[src/rtl/reg_dump_pkg.sv]
// reg_dump_pkg: FSM state encoding and default widths shared by the register dump reader
package reg_dump_pkg;
  localparam int unsigned DATA_WIDTH_DEF = 32;
  localparam int unsigned ADDR_WIDTH_DEF = 5;
  typedef enum logic [1:0] {
    IDLE = 2'd0,
    READ = 2'd1,
    SEND = 2'd2,
    DONE = 2'd3
  } state_e;
endpackage

[src/rtl/reg_dump_reader.sv]
// reg_dump_reader: streams every register of a register file read port out as valid/ready words; optional REG_DUMP_PARITY_EN adds out_parity
module reg_dump_reader
  import reg_dump_pkg::*;
#(
  parameter int unsigned data_width = DATA_WIDTH_DEF,
  parameter int unsigned addr_width = ADDR_WIDTH_DEF
) (
  input  logic                  clk,
  input  logic                  rst_n,
  input  logic                  start,
  output logic [addr_width-1:0] rd_addr,
  input  logic [data_width-1:0] rd_data,
  output logic                  out_valid,
  input  logic                  out_ready,
  output logic [data_width-1:0] out_data,
  output logic [addr_width-1:0] out_addr,
  output logic                  out_last,
  output logic                  busy,
`ifdef REG_DUMP_PARITY_EN
  output logic                  out_parity,
`endif
  output logic                  done
);
  localparam logic [addr_width-1:0] LAST_ADDR = '1;
  state_e state_q, state_d;
  logic [addr_width-1:0] cnt_q, cnt_d;
  logic [addr_width-1:0] addr_q, addr_d;
  logic [data_width-1:0] data_q, data_d;
  // next state, counter and capture registers; the counter stops at the last address and is cleared on the way back to IDLE
  always_comb begin
    state_d = state_q;
    cnt_d   = cnt_q;
    addr_d  = addr_q;
    data_d  = data_q;
    case (state_q)
      IDLE: if (start) begin
        state_d = READ;
        cnt_d   = '0;
      end
      READ: begin
        data_d  = rd_data;
        addr_d  = cnt_q;
        state_d = SEND;
      end
      SEND: if (out_ready) begin
        if (cnt_q == LAST_ADDR) state_d = DONE;
        else begin
          cnt_d   = cnt_q + addr_width'(1);
          state_d = READ;
        end
      end
      DONE: begin
        state_d = IDLE;
        cnt_d   = '0;
      end
      default: state_d = IDLE;
    endcase
  end
  // state and captured word, cleared asynchronously so outputs drop to zero at once
  always_ff @(posedge clk or negedge rst_n) begin
    if (!rst_n) begin
      state_q <= IDLE;
      cnt_q   <= '0;
      addr_q  <= '0;
      data_q  <= '0;
    end else begin
      state_q <= state_d;
      cnt_q   <= cnt_d;
      addr_q  <= addr_d;
      data_q  <= data_d;
    end
  end
  assign rd_addr   = cnt_q;
  assign out_valid = state_q == SEND;
  assign out_data  = data_q;
  assign out_addr  = addr_q;
  assign out_last  = (state_q == SEND) && (addr_q == LAST_ADDR);
  assign busy      = (state_q == READ) || (state_q == SEND);
  assign done      = state_q == DONE;
`ifdef REG_DUMP_PARITY_EN
  logic par_q, par_d;
  // parity is captured with the data word so both stay stable together under backpressure
  always_comb par_d = (state_q == READ) ? ^rd_data : par_q;
  // parity register
  always_ff @(posedge clk or negedge rst_n) begin
    if (!rst_n) par_q <= 1'b0;
    else        par_q <= par_d;
  end
  assign out_parity = par_q;
`endif
endmodule
[config.mk]
export PLATFORM = asap7
export DESIGN_NAME = reg_dump_reader
export DESIGN_NICKNAME = d
export VERILOG_FILES = /design/src/rtl/reg_dump_pkg.sv /design/src/rtl/reg_dump_reader.sv
export SDC_FILE = /design/constraint.sdc
export NUM_CORES = 1
export LEC_CHECK = 0
export BUFFER_PORTS_ARGS = -buffer_cell BUFx4_ASAP7_75t_R
export CORE_MARGIN = 1.5
export CORE_UTILIZATION = 41
export CORNER = TC
export CTS_CLUSTER_SIZE = 14
export DETAILED_ROUTE_END_ITERATION = 12
export GPL_ROUTABILITY_DRIVEN = 0
export PLACE_DENSITY = 0.73
export SETUP_SLACK_MARGIN = 2.0
export SLEW_MARGIN = 20
export SYNTH_ARGS = -nofsm -noshare
export SYNTH_HDL_FRONTEND = slang
export SYNTH_SLANG_ARGS = --single-unit
[constraint.sdc]
# times in ps, capacitances in fF
create_clock -name clk -period 230 [get_ports clk]
set_input_delay 34.5 -clock clk [delete_from_list [all_inputs] [get_ports clk]]
set_output_delay 34.5 -clock clk [all_outputs]
set_load 1 [all_outputs]
[asap7_excerpts/config.mk]
# From asap7/config.mk (excerpt)
# A value set with ?= is a default, which the design's own settings replace.
export DONT_USE_CELLS          = *x1p*_ASAP7* *xp*_ASAP7*
export DONT_USE_CELLS          += SDF* ICG*
export MIN_ROUTING_LAYER       ?= M2
export MIN_CLK_ROUTING_LAYER   ?= M4
export MAX_ROUTING_LAYER       ?= M7
[asap7_excerpts/tech.lef]
# From asap7/lef/asap7_tech_1x_201209.lef (excerpt)
LAYER M1
  TYPE ROUTING ;
  DIRECTION VERTICAL ;
  PITCH 0.036 ;
  WIDTH 0.018 ;
END M1
LAYER M2
  TYPE ROUTING ;
  DIRECTION HORIZONTAL ;
  WIDTH 0.018 ;
  PITCH 0.045 0.036 ;
END M2
LAYER M3
  TYPE ROUTING ;
  DIRECTION VERTICAL ;
  PITCH 0.036 ;
  WIDTH 0.018 ;
END M3
LAYER M4
  TYPE ROUTING ;
  DIRECTION HORIZONTAL ;
  PITCH 0.048 ;
  WIDTH 0.024 ;
END M4
LAYER M5
  TYPE ROUTING ;
  DIRECTION VERTICAL ;
  PITCH 0.048 ;
  WIDTH 0.024 ;
END M5
LAYER M6
  TYPE ROUTING ;
  DIRECTION HORIZONTAL ;
  PITCH 0.064 ;
  WIDTH 0.032 ;
END M6
LAYER M7
  TYPE ROUTING ;
  DIRECTION VERTICAL ;
  PITCH 0.064 ;
  WIDTH 0.032 ;
  TYPE ROUTING ;
  DIRECTION VERTICAL ;
END M7
# From asap7/lef/asap7sc7p5t_28_R_1x_220121a.lef (excerpt)
SITE asap7sc7p5t
  CLASS CORE ;
  SIZE 0.054 BY 0.270 ;
END asap7sc7p5t
[asap7_excerpts/setRC.tcl]
# From asap7/setRC.tcl (excerpt)
# Resistance in kohm and capacitance in fF, per um of wire. Final timing uses extracted values instead.
set_layer_rc -layer M2 -resistance 4.62311E-02 -capacitance 1.84542E-01
set_layer_rc -layer M3 -resistance 3.63251E-02 -capacitance 1.53955E-01
set_layer_rc -layer M4 -resistance 2.03083E-02 -capacitance 1.89434E-01
set_layer_rc -layer M5 -resistance 1.93005E-02 -capacitance 1.71593E-01
set_layer_rc -layer M6 -resistance 1.18619E-02 -capacitance 1.76146E-01
set_layer_rc -layer M7 -resistance 1.25311E-02 -capacitance 1.47030E-01
set_wire_rc -signal -resistance 3.23151E-02 -capacitance 1.73323E-01
set_wire_rc -clock -resistance 5.13971E-02 -capacitance 1.44549E-01
[asap7_excerpts/cells.lib]
/* An excerpt, not the whole library; the values are those that the flow read. It holds, for a
   selection of cell families, the type with the most total area after synthesis (run 1). Some cells
   of the worst setup path after synthesis (run 1) are included. Delay tables are given for some
   arcs of that path, cut to the rows and columns near its slews and loads. Where several tables fit
   an arc's edges, the slowest sets its delay; tables that set no delay on this path are left out.
   Units and nominal conditions, the same in each file, are given once. Everything else is left out.
   */
/* asap7/lib/NLDM/asap7sc7p5t_AO_RVT_TT_nldm_211120.lib.gz */
library (asap7sc7p5t_AO_RVT_TT_nldm_211120) {
  delay_model : table_lookup;
  capacitive_load_unit (1,ff);
  leakage_power_unit : "1pW";
  time_unit : "1ps";
  voltage_unit : "1V";
  nom_temperature : 25;
  nom_voltage : 0.7;
  operating_conditions (PVT_0P7V_25C) {
    process : 1;
    temperature : 25;
    voltage : 0.7;
  }
  lu_table_template (delay_template_7x7_x1) {
    variable_1 : input_net_transition;
    variable_2 : total_output_net_capacitance;
  }
  cell (AO21x1_ASAP7_75t_R) {
    area : 0.08748;
    leakage_power () {
      value : 121.333;
    }
    pin (Y) {
      direction : output;
      function : "(A1 * A2) + (B)";
      max_capacitance : 46.08;
    }
    pin (A1) {
      direction : input;
      capacitance : 0.556025;
    }
    pin (A2) {
      direction : input;
      capacitance : 0.57002;
    }
    pin (B) {
      direction : input;
      capacitance : 0.570737;
    }
  }
  cell (AOI22x1_ASAP7_75t_R) {
    area : 0.1458;
    pin (Y) {
      direction : output;
      function : "(!A1 * !B1) + (!A1 * !B2) + (!A2 * !B1) + (!A2 * !B2)";
      max_capacitance : 46.08;
      timing () {
        related_pin : "B1";
        timing_sense : negative_unate;
        timing_type : combinational;
        when : "(!A1 * A2 * B2)";
        cell_rise (delay_template_7x7_x1) {
          index_1 ("10, 20");
          index_2 ("0.72, 1.44");
          values ( \
            "13.9653, 16.807", \
            "16.6124, 19.5234" \
          );
        }
      }
    }
    pin (A1) {
      direction : input;
      capacitance : 1.07125;
    }
    pin (A2) {
      direction : input;
      capacitance : 1.20547;
    }
    pin (B1) {
      direction : input;
      capacitance : 0.977455;
    }
    pin (B2) {
      direction : input;
      capacitance : 1.12135;
    }
  }
}
/* asap7/lib/NLDM/asap7sc7p5t_INVBUF_RVT_TT_nldm_220122.lib.gz */
library (asap7sc7p5t_INVBUF_RVT_TT_nldm_211120) {
  lu_table_template (delay_template_7x7_x1) {
    variable_1 : input_net_transition;
    variable_2 : total_output_net_capacitance;
  }
  cell (BUFx4_ASAP7_75t_R) {
    area : 0.10206;
    pin (Y) {
      direction : output;
      function : "A";
      max_capacitance : 184.32;
      timing () {
        related_pin : "A";
        timing_sense : positive_unate;
        timing_type : combinational;
        cell_rise (delay_template_7x7_x1) {
          index_1 ("40, 80");
          index_2 ("5.76, 11.52, 23.04");
          values ( \
            "39.4194, 45.9622, 57.8366", \
            "49.6695, 56.3117, 68.2579" \
          );
        }
      }
    }
    pin (A) {
      direction : input;
      capacitance : 0.538751;
    }
  }
  cell (INVx1_ASAP7_75t_R) {
    area : 0.04374;
    leakage_power () {
      value : 51.1588;
    }
    pin (Y) {
      direction : output;
      function : "!A";
      max_capacitance : 46.08;
    }
    pin (A) {
      direction : input;
      capacitance : 0.619928;
    }
  }
}
/* asap7/lib/NLDM/asap7sc7p5t_SEQ_RVT_TT_nldm_220123.lib */
library (asap7sc7p5t_SEQ_RVT_TT_nldm_220123) {
  lu_table_template (delay_template_7x7) {
    variable_1 : input_net_transition;
    variable_2 : total_output_net_capacitance;
  }
  cell (DFFASRHQNx1_ASAP7_75t_R) {
    area : 0.37908;
    leakage_power () {
      value : 288.555;
    }
    pin (QN) {
      direction : output;
      function : "IQN";
      max_capacitance : 46.08;
      timing () {
        related_pin : "CLK";
        timing_sense : non_unate;
        timing_type : rising_edge;
        cell_rise (delay_template_7x7) {
          index_1 ("5, 10");
          index_2 ("2.88, 5.76, 11.52");
          values ( \
            "65.0016, 79.1087, 103.387", \
            "66.7304, 80.8384, 105.117" \
          );
        }
      }
    }
    pin (CLK) {
      direction : input;
      capacitance : 0.462899;
    }
    pin (D) {
      direction : input;
      capacitance : 0.561679;
    }
    pin (RESETN) {
      direction : input;
      capacitance : 0.73979;
    }
    pin (SETN) {
      direction : input;
      capacitance : 1.07945;
    }
    ff (IQN,IQNN) {
      clear : "!SETN";
      clocked_on : "CLK";
      next_state : "!D";
      preset : "!RESETN";
    }
  }
}
/* asap7/lib/NLDM/asap7sc7p5t_SIMPLE_RVT_TT_nldm_211120.lib.gz */
library (asap7sc7p5t_SIMPLE_RVT_TT_nldm_211120) {
  lu_table_template (delay_template_7x7_x1) {
    variable_1 : input_net_transition;
    variable_2 : total_output_net_capacitance;
  }
  cell (AND3x1_ASAP7_75t_R) {
    area : 0.08748;
    leakage_power () {
      value : 100.76;
    }
    pin (Y) {
      direction : output;
      function : "(A * B * C)";
      max_capacitance : 46.08;
    }
    pin (A) {
      direction : input;
      capacitance : 0.589755;
    }
    pin (B) {
      direction : input;
      capacitance : 0.553015;
    }
    pin (C) {
      direction : input;
      capacitance : 0.55229;
    }
  }
  cell (OR3x1_ASAP7_75t_R) {
    area : 0.08748;
    leakage_power () {
      value : 98.7865;
    }
    pin (Y) {
      direction : output;
      function : "(A) + (B) + (C)";
      max_capacitance : 46.08;
    }
    pin (A) {
      direction : input;
      capacitance : 0.591509;
    }
    pin (B) {
      direction : input;
      capacitance : 0.553062;
    }
    pin (C) {
      direction : input;
      capacitance : 0.553348;
    }
  }
  cell (OR5x1_ASAP7_75t_R) {
    area : 0.11664;
    pin (Y) {
      direction : output;
      function : "(A) + (B) + (C) + (D) + (E)";
      max_capacitance : 46.08;
      timing () {
        related_pin : "D";
        timing_sense : positive_unate;
        timing_type : combinational;
        cell_fall (delay_template_7x7_x1) {
          index_1 ("20, 40, 80");
          index_2 ("0.72, 1.44");
          values ( \
            "47.8468, 52.3726", \
            "51.3961, 55.9351", \
            "56.8545, 61.5112" \
          );
        }
      }
    }
    pin (A) {
      direction : input;
      capacitance : 0.516661;
    }
    pin (B) {
      direction : input;
      capacitance : 0.469667;
    }
    pin (C) {
      direction : input;
      capacitance : 0.468006;
    }
    pin (D) {
      direction : input;
      capacitance : 0.468636;
    }
    pin (E) {
      direction : input;
      capacitance : 0.505944;
    }
  }
}
# Use of the excerpt's cells after synthesis (run 1)

Instances and area:

| cell             | number | area (um2) |
|---|---|---|
| DFFASRHQNx1      | 44     | 16.680 |
| AND3x1           | 35     | 3.062 |
| AO21x1           | 34     | 2.974 |
| INVx1            | 46     | 2.012 |
| OR3x1            | 10     | 0.875 |
| AOI22x1          | 2      | 0.292 |
| OR5x1            | 1      | 0.117 |
| BUFx4            | 1      | 0.102 |
| other types (17) | 42     | 4.301 |
| all cells        | 215    | 30.414 |

# Cell delays on the worst setup path before layout (run 1)

OpenSTA, ideal clock, no wires.

Path kind: reg-to-reg
Clock arrival at the launching flip-flop: 0.0 ps

Arc by arc:

| cell        | arc     | edges      | slew at the input (ps) | fanout | load (fF) | arc delay (ps) |
|---|---|---|---|---|---|---|
| DFFASRHQNx1 | CLK->QN | rise->rise | 0.0                    | 4      | 3.75      | 67.5 |
| BUFx4       | A->Y    | rise->rise | 46.5                   | 10     | 6.41      | 41.8 |
| AOI21x1     | A1->Y   | rise->fall | 21.9                   | 5      | 3.12      | 20.4 |
| OR5x1       | D->Y    | fall->fall | 26.6                   | 1      | 0.98      | 50.6 |
| AOI22x1     | B1->Y   | fall->rise | 18.3                   | 1      | 0.56      | 15.5 |

Arrival time: 196.0 ps
Required time: 202.0 ps
Path slack: 6.0 ps

==> results of run 1 <==
==> per-layer routing <==
metal,up-vias,track usage (%),share of wire (%)
M5,0,1.73,3.7
M6,0,0,0
M7,-,0,0
M1,941,-,-
M3,197,11.7,45
M4,41,2.70,11
M2,1377,16.2,40
==> area by class of cell <==
cell class | instances | area (um^2)
timing repair buffer | 108 | 11.2
inverter | 48 | 2.30
multi-input combinational | 110 | 10.4
sequential | 44 | 16.7
clock buffer | 7 | 0.642
tap | 62 | 1.81
fill | 403 | 26.9
tie | 44 | 1.92
==> worst max-delay path by stage <==
stage / cells past startpoint / slack, ps / startpoint / to
4_1_cts: 6 / -33 / state_q[1]$_DFFE_PN0P_ / out_last
3_5_place_dp: 4 / 5 / state_q[1]$_DFFE_PN0P_ / rd_addr[3]$_DFFE_PN0P_
5_1_grt: 6 / -43 / state_q[1]$_DFFE_PN0P_ / out_last
2_1_floorplan: 4 / 6 / state_q[0]$_DFFE_PN0P_ / rd_addr[3]$_DFFE_PN0P_
3_3_place_gp: 4 / 8 / state_q[1]$_DFFE_PN0P_ / rd_addr[3]$_DFFE_PN0P_
6_report: 6 / -37 / state_q[1]$_DFFE_PN0P_ / out_last
==> where the power goes <==
group,internal (mW),switching (mW),total [mW]
Clock,0.0448,0.0701,0.115
Sequential,0.361,0.0365,0.398
Combinational,0.414,0.335,0.749
==> worst max-delay path, cell delays in order, from the launching register on <==
cell         delay (ps)
DFFASRHQNx1          69
BUFx3                29
INVx8                 9
NAND2x2              12
OR3x1                30
INVx1                11
BUFx4f               17
==> stage by stage <==
| stage | util [%] | hold slack [ps] | power (mW) | setup slack, ps | std cells |
|---|---|---|---|---|---|
| 2_1_floorplan | - | 13.3 | 0.839 | 6.00 | 258 |
| 3_3_place_gp | 58.7 | 60.2 | 1.08 | 8.46 | 401 |
| 3_5_place_dp | 58.7 | 60.5 | 1.08 | 4.73 | 401 |
| 4_1_cts | 61.6 | 10.9 | 1.24 | -33.1 | 420 |
| 5_1_grt | 62.6 | 8.02 | 1.31 | -43.3 | 423 |
| 6_report | 62.6 | 5.48 | 1.26 | -36.7 | 423 |
==> state kept, by name, indices dropped and copies added (netlist names) <==
signal	count
rd_addr	5
out_data	32
out_addr	5
state_q	2
==> cells by family (layout without fill, tap and decap cells) <==
family,Yosys count,in the layout,share of synthesized area [%]
other cells,1,44,0.144
compound gates,47,47,14.9
simple gates,63,63,18.6
flops,44,44,54.8
buf+inv,60,163,11.6
==> synth_stat cells <==
master,n,area share [%]
AO221x1,2,0.96
TIEHIx1,1,0.14
INVx8,1,0.48
OR2x2,1,0.29
OAI21x1,1,0.38
BUFx4,1,0.34
AND3x1,35,10
AND2x2,3,0.86
OA21x2,6,2.0
NOR2x1,4,1.2
AND4x1,2,0.67
NAND2x1,4,1.2
INVx3,1,0.24
BUFx2,9,2.2
OR3x1,10,2.9
NAND2x2,1,0.48
DFFASRHQNx1,44,55
AOI21x1,1,0.38
BUFx12f,2,1.7
OR4x1,2,0.67
INVx1,46,6.6
AOI22x1,2,0.96
AO32x1,1,0.38
OR5x1,1,0.38
AO21x1,34,9.8
==> repair_timing <==
item | in CTS | in global routing
setup buffers | 11 | 3
hold endpoints to repair | 44 | 0
pin swaps | 2 | 7
cloned | 0 | 0
hold buffers | 1 | 0
resized for setup | 13 | 12
setup endpoints to repair | 8 | 9
==> flow_metrics.env, run 1 <==
export IMPL_worst_slew_pin_slew_ps=112
export IMPL_grt_pass1_wl_mm=1.18
export IMPL_ys_warnings_count=1
export IMPL_wl_um=748
export IMPL_vias_per_cell=6.04
export IMPL_setup_tns_ps=-107
export IMPL_die_h_um=11.6
export IMPL_numCtsBuffers=5
export IMPL_r2r_start="state_q[0]$_DFFE_PN0P_"
export IMPL_power_density_mw_per_mm2=28100
export IMPL_ys_seq_area_share_pct=54.8
export IMPL_m2_length_um=297
export IMPL_worst_slack_ps=-36.7
export IMPL_crit_path_end_kind="output port"
export IMPL_wl_per_cell_um=1.77
export IMPL_m3_length_um=336
export IMPL_max_freq_mhz=3750
export IMPL_layout_nets=397
export IMPL_dieArea_um2=135
export IMPL_synth_cell_types=25
export IMPL_htree_levels=2
export IMPL_overflow=0
export IMPL_worst_ep_required_time_ps=196
export IMPL_ant_nets=0
export IMPL_period_share_pct=116
export IMPL_synth_area_um2=30.4
export IMPL_clock_sinks=44
export IMPL_io_buffers=81
export IMPL_first_global_vias=2311
export IMPL_io_pin_count=82
export IMPL_layout_drive_gt1_share_pct=37.1
export IMPL_rsz0062_at_grt="true"
export IMPL_min_period_ps=267
export IMPL_critical_path_max_fanout=4
export IMPL_die_w_um=11.6
export IMPL_rows=31
export IMPL_hold_path_class="primary input to async pin"
export IMPL_post_dp_cell_area_um2=42.2
export IMPL_diodes=0
export IMPL_reg2reg_to="rd_addr[3]$_DFFE_PN0P_"
export IMPL_finalInstanceArea_um2=45.0
export IMPL_arrival_ps=232
export IMPL_worst_setup_path_start_kind="flip-flop"
export IMPL_cts_root_buf="BUFx2"
export IMPL_rr_worst_depth=5
export IMPL_wl_m4_um=86
export IMPL_grt_max_degree=45
export IMPL_layout_commonest_cell="BUFx4"
export IMPL_violations="setup timing"
export IMPL_layout_common_cells="BUFx4 (77), DFFASRHQNx1 (44), TIEHIx1 (44)"
export IMPL_grt_usage_pct=6.58
export IMPL_drv_slew=0
export IMPL_dp_hpwl_um=542
export IMPL_postSynthCellCount=215
export IMPL_cts_tree="done"
export IMPL_clk_pin_slew_ps=39
export IMPL_drt_iter0_drc=82
export IMPL_final_hold_viol_count=0
export IMPL_ir_drop_v=0.00788
export IMPL_finalSetupViolCount=5
export IMPL_synth_area_per_cell_um2=0.141
export IMPL_firstDrtPassIters=3
export IMPL_ctsLongestPathBuffers=2
export IMPL_area_delta_synth_final_pct=47.8
export IMPL_finClkSkew_ps=5.02
export IMPL_criticalPathCategory="flip-flop to output port"
export IMPL_clk_latency_ps=54
export IMPL_slew_headroom_pct=65.0
export IMPL_initial_core_util_pct=42.3
export IMPL_status="finished with violations"
export IMPL_synth_seq_cells=44
export IMPL_drcViolationCount=0
export IMPL_p_leak_nw=34.5
export IMPL_core_area_um2=71.9
export IMPL_worst_r2r_setup_slack_ps=-2
export IMPL_maxCapViolCount=0
export IMPL_dr_total_vias=2556
Power figures use the tool's default switching activity.
==> run 2: changes to the inputs <==
--- a/config.mk
+++ b/config.mk
@@ -5,14 +5,15 @@
 export SDC_FILE = /design/constraint.sdc
 export NUM_CORES = 1
 export LEC_CHECK = 0
-export BUFFER_PORTS_ARGS = -buffer_cell BUFx4_ASAP7_75t_R
+export ABC_AREA = 1
 export CORE_MARGIN = 1.5
 export CORE_UTILIZATION = 41
 export CORNER = TC
 export CTS_CLUSTER_SIZE = 14
 export DETAILED_ROUTE_END_ITERATION = 12
+export DONT_BUFFER_PORTS = 1
 export GPL_ROUTABILITY_DRIVEN = 0
-export PLACE_DENSITY = 0.73
+export PLACE_DENSITY = 0.63
 export SETUP_SLACK_MARGIN = 2.0
 export SLEW_MARGIN = 20
 export SYNTH_ARGS = -nofsm -noshare
==> run 2 against run 1 <==
Net effect: the run still ends with setup timing unresolved; first-iteration DRC count decreased by 34%; clock skew increased by 1.1 ps; hold slack improved by 0.55 ps; sequential share of layout area increased by 1.2 points; critical path depth decreased by 2; cell count decreased by 2.4%; via count decreased by 10%; sequential cell count unchanged; sequential power increased by 4%; utilization decreased by 1.9 points.
==> flow_metrics.env, run 2 <==
export IMPL_status="finished with violations"
export IMPL_worst_setup_path_start_kind="flip-flop"
export IMPL_place_ws_ps=7.14
export IMPL_wl_per_cell_um=1.79
export IMPL_finalSetupViolCount=25
export IMPL_min_period_ps=256
export IMPL_finalPower_mw=1.19
export IMPL_layout_common_cells="BUFx2 (71), INVx1 (44), DFFASRHQNx1 (44), TIEHIx1 (44), AO21x1 (38)"
export IMPL_rows=31
export IMPL_grt_use_m2_pct=12.5
export IMPL_drt_iter0_drc=54
export IMPL_synth_simple_gate_area_share_pct=17.2
export IMPL_yosys_area_top_type="DFFASRHQNx1"
export IMPL_rsz0062_at_grt="true"
export IMPL_die_w_um=11.6
export IMPL_vias_per_cell=5.57
export IMPL_synth_xor_area_share_pct=0.524
export IMPL_finClkSkew_ps=6.14
export IMPL_synth_comb_area_leader="compound AO/OA/AOI/OAI gates"
export IMPL_p_seq_share_pct=34.8
export IMPL_maxCapViolCount=0
export IMPL_p_int_uw=715
export IMPL_largest_reg_flops=32
export IMPL_fin_util_pct=60.7
export IMPL_clock_sinks=44
export IMPL_grt_pass1_wl_mm=1.05
export IMPL_p_sw_uw=478
export IMPL_dp_hpwl_um=464
export IMPL_diodes=0
export IMPL_htree_levels=2
export IMPL_wl_um=740
export IMPL_cts_tree="done"
export IMPL_initial_core_util_pct=42.6
export IMPL_busiest_layer="M2"
export IMPL_synth_compound_area_share_pct=17.6
export IMPL_ys_flop_type="DFFASRHQNx1"
export IMPL_synth_area_per_cell_um2=0.141
export IMPL_grt_usage_pct=5.93
export IMPL_worst_slack_ps=-26.1
export IMPL_critical_path_max_fanout=5
export IMPL_dieArea_um2=135
export IMPL_die_h_um=11.6
export IMPL_core_area_um2=71.9
export IMPL_power_density_mw_per_mm2=27300
export IMPL_layout_drive_gt1_share_pct=34.2
export IMPL_arrival_ps=222
export IMPL_numCtsBuffers=5
export IMPL_p_comb_share_pct=55.4
export IMPL_layout_commonest_cell="BUFx2"
export IMPL_layout_nets=386
export IMPL_synth_seq_cells=44
export IMPL_crit_family="flip-flops"
export IMPL_async_reset_ff_share_pct=100
export IMPL_synth_area_um2=30.6
export IMPL_clk_latency_ps=56
export IMPL_synth_cell_types=21
export IMPL_final_hold_viol_count=0
export IMPL_overflow=0
export IMPL_grt_max_degree=45
export IMPL_synthTopCellsByArea="DFFASRHQNx1 (55%), NOR2x1 (12%), AO21x1 (11%), INVx1 (6.6%), OAI21x1 (5.0%)"
export IMPL_path_cells="BUFx3 > NOR2x2 > BUFx6f > AND4x1"
export IMPL_yosysMostFrequentCell="INVx1"
export IMPL_crit_path_end_kind="output port"
export IMPL_worst_slew_pin_slew_ps=199
export IMPL_fill_cells=369
export IMPL_cts_root_buf="BUFx2"
export IMPL_clk_pin_slew_ps=43
export IMPL_slew_headroom_pct=37.7
export IMPL_ctsLongestPathBuffers=2
export IMPL_ys_warnings_count=1
export IMPL_first_global_vias=2190
export IMPL_violations="setup timing"
export IMPL_m3_usage_pct=11.4
export IMPL_ys_seq_area_share_pct=54.5
export IMPL_worst_ep_required_time_ps=196
export IMPL_path_buf_inv=2
export IMPL_synth_top_area_share_pct=54.5
export IMPL_io_pin_count=82
export IMPL_drv_slew=0
export IMPL_criticalPathCategory="flip-flop to output port"
export IMPL_p_leak_nw=30.6
export IMPL_power_share_switching_pct=40.1
export IMPL_hold_path_class="primary input to flip-flop"
export IMPL_drcViolationCount=0
export IMPL_ant_nets=0
export IMPL_ir_drop_v=0.00627
export IMPL_synth_common_cells="INVx1 (46), DFFASRHQNx1 (44), NOR2x1 (41), AO21x1 (38), OAI21x1 (13)"
export IMPL_firstDrtPassIters=3
export IMPL_gr_usage_m4_pct=2.73
export IMPL_synthAdderAreaFrac_pct=0
export IMPL_slowest_stage="DFFASRHQNx1"
export IMPL_period_share_pct=111
export IMPL_critPathMaxStageDelay_ps=71
export IMPL_dr_total_vias=2299
export IMPL_pwr_share_clk_pct=9.8
export IMPL_max_freq_mhz=3900
export IMPL_postSynthCellCount=217
export IMPL_io_buffers=0
export IMPL_area_delta_synth_final_pct=42.6
## run 2: worst paths after layout
path / end / slack (ps) / start / cells after the start
min in group asynchronous: out_addr[4]$_DFFE_PN0P_ / 6 / rst_n / 1
hold / removal: out_data[13]$_DFFE_PN0P_ / 6 / rd_data[13] / 3
setup reg to reg: out_data[5]$_DFFE_PN0P_ / -4 / state_q[0]$_DFFE_PN0P_ / 6
hold reg to reg: out_data[13]$_DFFE_PN0P_ / 73 / out_data[13]$_DFFE_PN0P_ / 2
setup / recovery: out_last / -26 / state_q[1]$_DFFE_PN0P_ / 4
max in group asynchronous: out_data[28]$_DFFE_PN0P_ / 174 / rst_n / 1
## run 2: power groups by stage
| stage | registers, mW | logic, mW | clock network [mW] |
|---|---|---|---|
| detailed placement | 0.424 | 0.433 | 0 |
| global route | 0.422 | 0.695 | 0.128 |
| global placement | 0.423 | 0.429 | 0 |
| floorplan | 0.419 | 0.394 | 0 |
| finish | 0.415 | 0.660 | 0.117 |
| CTS | 0.411 | 0.500 | 0.121 |
## run 2: through the flow
stage / hold WS [ps] / TNS (ps) / area [um^2] / std cells
finish: 6.03 / -90.7 / 43.6 / 413
global route: 0.318 / -303 / 43.6 / 413
CTS: 2.91 / -38.5 / 40.4 / 399
detailed placement: 14.2 / 0 / 34.1 / 319
global placement: 14.2 / 0 / 34.1 / 319
floorplan: 13.3 / -17.4 / 32.5 / 260
## run 2: metal layers
metal	part of all wire, %	vias to the layer above	wire length [um]
M1	-	876	-
M4	9.3	51	69
M5	6.5	0	48
M7	0	-	0
M3	46	160	344
M2	37	1212	277
M6	0	0	0
## run 2: what timing repair did
action	CTS	global route
gates cloned	0	7
resized for setup	7	35
setup buffers	6	8
hold buffers	66	0
pin swaps	0	22
setup endpoints to repair	4	40
hold endpoints to repair	78	0
## run 2: layout make-up
type | instances | area, um^2 | area share, %
Timing Repair Buffer | 92 | 8.92 | 20.5
Clock buffer | 6 | 0.539 | 1.24
Inverter | 49 | 2.29 | 5.25
Multi-Input combinational cell | 114 | 11.3 | 25.8
Tie cell | 44 | 1.92 | 4.41
Sequential cell | 44 | 16.7 | 38.2
Clock inverter | 2 | 0.175 | 0.401
Tap cell | 62 | 1.81 | 4.15
## run 2: cells by family after synthesis
kind of cell    count (synthesis)
compound gates                 56
xor+xnor                        1
buf+inv                        58
flops                          44
other cells                     1
simple gates                   57
## run 2: worst min-delay path: cells and delay by family
family / cells / cell delay, ps
AOI/OAI and AO/OA: 1 / 18
buffers and inverters: 2 / 32
==> run 3: changes to the inputs <==
--- a/config.mk
+++ b/config.mk
@@ -13,6 +13,7 @@
 export DETAILED_ROUTE_END_ITERATION = 12
 export DONT_BUFFER_PORTS = 1
 export GPL_ROUTABILITY_DRIVEN = 0
+export MAX_ROUTING_LAYER = M5
 export PLACE_DENSITY = 0.63
 export SETUP_SLACK_MARGIN = 2.0
 export SLEW_MARGIN = 20
==> run 3 against run 2 <==
Net effect: the flow still finishes with violations (setup timing); total power shrank 7.5%; routed wire length shrank 2.3%; clock skew grew 0.29 ps; utilization shrank 2.5 points; cell area shrank 4.0%; first-iteration DRC count grew 9.3%; hold slack lost 3.1 ps; sequential share of layout area grew 1.6 points; worst setup slack gained 3.4 ps.
==> flow_metrics.env, run 3 (synthesized netlist as in run 2, its figures left out) <==
export IMPL_drcViolationCount=0
export IMPL_drt_iter0_drc=59
export IMPL_die_w_um=11.6
export IMPL_fill_cells=384
export IMPL_critical_path_max_fanout=5
export IMPL_worst_setup_path_start_kind="flip-flop"
export IMPL_criticalPathCategory="flip-flop to output port"
export IMPL_crit_family="flip-flops"
export IMPL_diodes=0
export IMPL_status="finished with violations"
export IMPL_crit_path_end_kind="output port"
export IMPL_instances_no_fill=406
export IMPL_power_density_mw_per_mm2=26400
export IMPL_finalSetupViolCount=4
export IMPL_clock_sinks=44
export IMPL_io_pin_count=82
export IMPL_ctsLongestPathBuffers=2
export IMPL_die_h_um=11.6
export IMPL_worst_r2r_setup_slack_ps=-4
export IMPL_cp_startpoint="state_q[1]$_DFFE_PN0P_"
export IMPL_slew_headroom_pct=38.5
export IMPL_dp_hpwl_um=459
export IMPL_layout_drive_gt1_share_pct=31.7
export IMPL_path_cells="BUFx3 > NOR2x2 > BUFx6f > AND4x1"
export IMPL_ant_nets=0
export IMPL_core_area_um2=71.9
export IMPL_max_freq_mhz=3960
export IMPL_p_comb_share_pct=51.9
export IMPL_worst_ep_required_time_ps=196
export IMPL_worst_slack_ps=-22.7
export IMPL_maxCapViolCount=0
export IMPL_layout_commonest_cell="BUFx2"
export IMPL_p_sw_uw=455
export IMPL_first_global_vias=2234
export IMPL_m2_length_um=266
export IMPL_hold_path_class="primary input to flip-flop"
export IMPL_m3_length_um=335
export IMPL_grt_max_degree=45
export IMPL_largest_reg_flops=32
export IMPL_numCtsBuffers=5
export IMPL_rows=31
export IMPL_arrival_ps=218
export IMPL_layout_common_cells="BUFx2 (71), INVx1 (45), DFFASRHQNx1 (44), TIEHIx1 (44), AO21x1 (38)"
export IMPL_ir_drop_v=0.00570
export IMPL_highest_layer="M5"
export IMPL_min_period_ps=253
export IMPL_path_buf_inv=2
export IMPL_power_share_switching_pct=41.2
export IMPL_rsz0062_at_grt="true"
export IMPL_cts_tree="done"
export IMPL_dp_cells=319
export IMPL_rr_worst_depth=6
export IMPL_finalPower_mw=1.10
export IMPL_pwr_share_clk_pct=10.7
export IMPL_wl_um=723
export IMPL_wl_m4_um=68
export IMPL_clk_pin_slew_ps=43
export IMPL_multi_input_area_um2=11.1
export IMPL_grt_pass1_wl_mm=1.09
export IMPL_initial_core_util_pct=42.6
export IMPL_cp_endpoint="out_last"
export IMPL_vias_per_cell=5.59
export IMPL_finClkSkew_ps=6.43
export IMPL_finalInstanceArea_um2=41.8
export IMPL_reg2reg_to="rd_addr[4]$_DFFE_PN0P_"
export IMPL_final_hold_viol_count=0
export IMPL_critPathMaxStageDelay_ps=69
export IMPL_area_delta_synth_final_pct=36.8
export IMPL_slowest_stage="DFFASRHQNx1"
export IMPL_final_seq_area_um2=16.7
export IMPL_r2r_start="state_q[0]$_DFFE_PN0P_"
export IMPL_setup_tns_ps=-40.6
export IMPL_io_buffers=0
export IMPL_layout_nets=379
export IMPL_p_seq_share_pct=37.4
export IMPL_post_dp_cell_area_um2=34.1
export IMPL_cts_root_buf="BUFx2"
export IMPL_drv_slew=0
export IMPL_hold_worst_slack_ps=2.92
export IMPL_htree_levels=2
export IMPL_violations="setup timing"
export IMPL_overflow=0
export IMPL_p_int_uw=648
export IMPL_firstDrtPassIters=3
export IMPL_worst_slew_pin_slew_ps=197
export IMPL_dieArea_um2=135
export IMPL_clk_latency_ps=56
export IMPL_p_leak_nw=27.5
export IMPL_wl_per_cell_um=1.78
export IMPL_period_share_pct=110
export IMPL_grt_usage_pct=8.03
export IMPL_dr_total_vias=2270
export IMPL_crit_cells=4
-- run 3: cell count changes in the layout (fill, tap and decap cells not counted), moves of 2 or more --
cell	change
NOR2x2	-2
BUFx3	-3
NOR2x1	+2
BUFx12f	-5
BUFx6f	+3
-- run 3: power by group through the flow --
stage | clock [mW] | sequential [mW] | combinational [mW]
global route | 0.129 | 0.419 | 0.607
finish | 0.118 | 0.413 | 0.572
floorplan | 0 | 0.419 | 0.394
detailed placement | 0 | 0.424 | 0.433
CTS | 0.121 | 0.410 | 0.512
global placement | 0 | 0.423 | 0.429
-- run 3: tightest hold or removal path, delay by kind of cell --
family,cells,cell delay (ps)
buf+inv,1,12
simple gates,1,11
compound gates,1,24
-- run 3: layer usage --
| layer | vias to the layer above | track usage (%) |
|---|---|---|
| M3 | 153 | 12.1 |
| M2 | 1206 | 12.6 |
| M7 | - | - |
| M6 | 0 | - |
| M1 | 862 | - |
| M4 | 49 | 2.79 |
| M5 | 0 | 2.88 |
-- run 3: area by class of cell --
type / count / area share, %
tie: 44 / 4.60
clock buffer: 6 / 1.29
inverter: 49 / 5.44
sequential: 44 / 39.9
clock inverter: 2 / 0.418
multi-input combinational: 114 / 26.5
tap: 62 / 4.32
timing repair buffer: 85 / 17.6
-- run 3: what timing repair did --
item	in CTS	in global routing
setup buffers	5	4
pin swaps	2	1
resized for setup	10	15
endpoints found under the setup margin	8	29
gates cloned	1	3
endpoints found under the hold margin	78	0
hold buffers	66	0
-- run 3: worst min-delay path by stage --
stage / cells after the start / from / to
2_1_floorplan: 0 / rst_n / out_addr[0]$_DFFE_PN0P_
3_3_place_gp: 0 / rst_n / out_data[3]$_DFFE_PN0P_
3_5_place_dp: 0 / rst_n / out_data[3]$_DFFE_PN0P_
4_1_cts: 3 / out_ready / state_q[0]$_DFFE_PN0P_
5_1_grt: 3 / out_ready / state_q[0]$_DFFE_PN0P_
6_report: 3 / out_ready / state_q[0]$_DFFE_PN0P_
-- run 3: metrics by stage --
step	utilization [%]	setup WS [ps]
floorplan	-	-3.49
global placement	47.5	8.54
detailed placement	47.5	6.11
CTS	56.4	-29.1
global route	58.2	-33.2
finish	58.2	-22.7
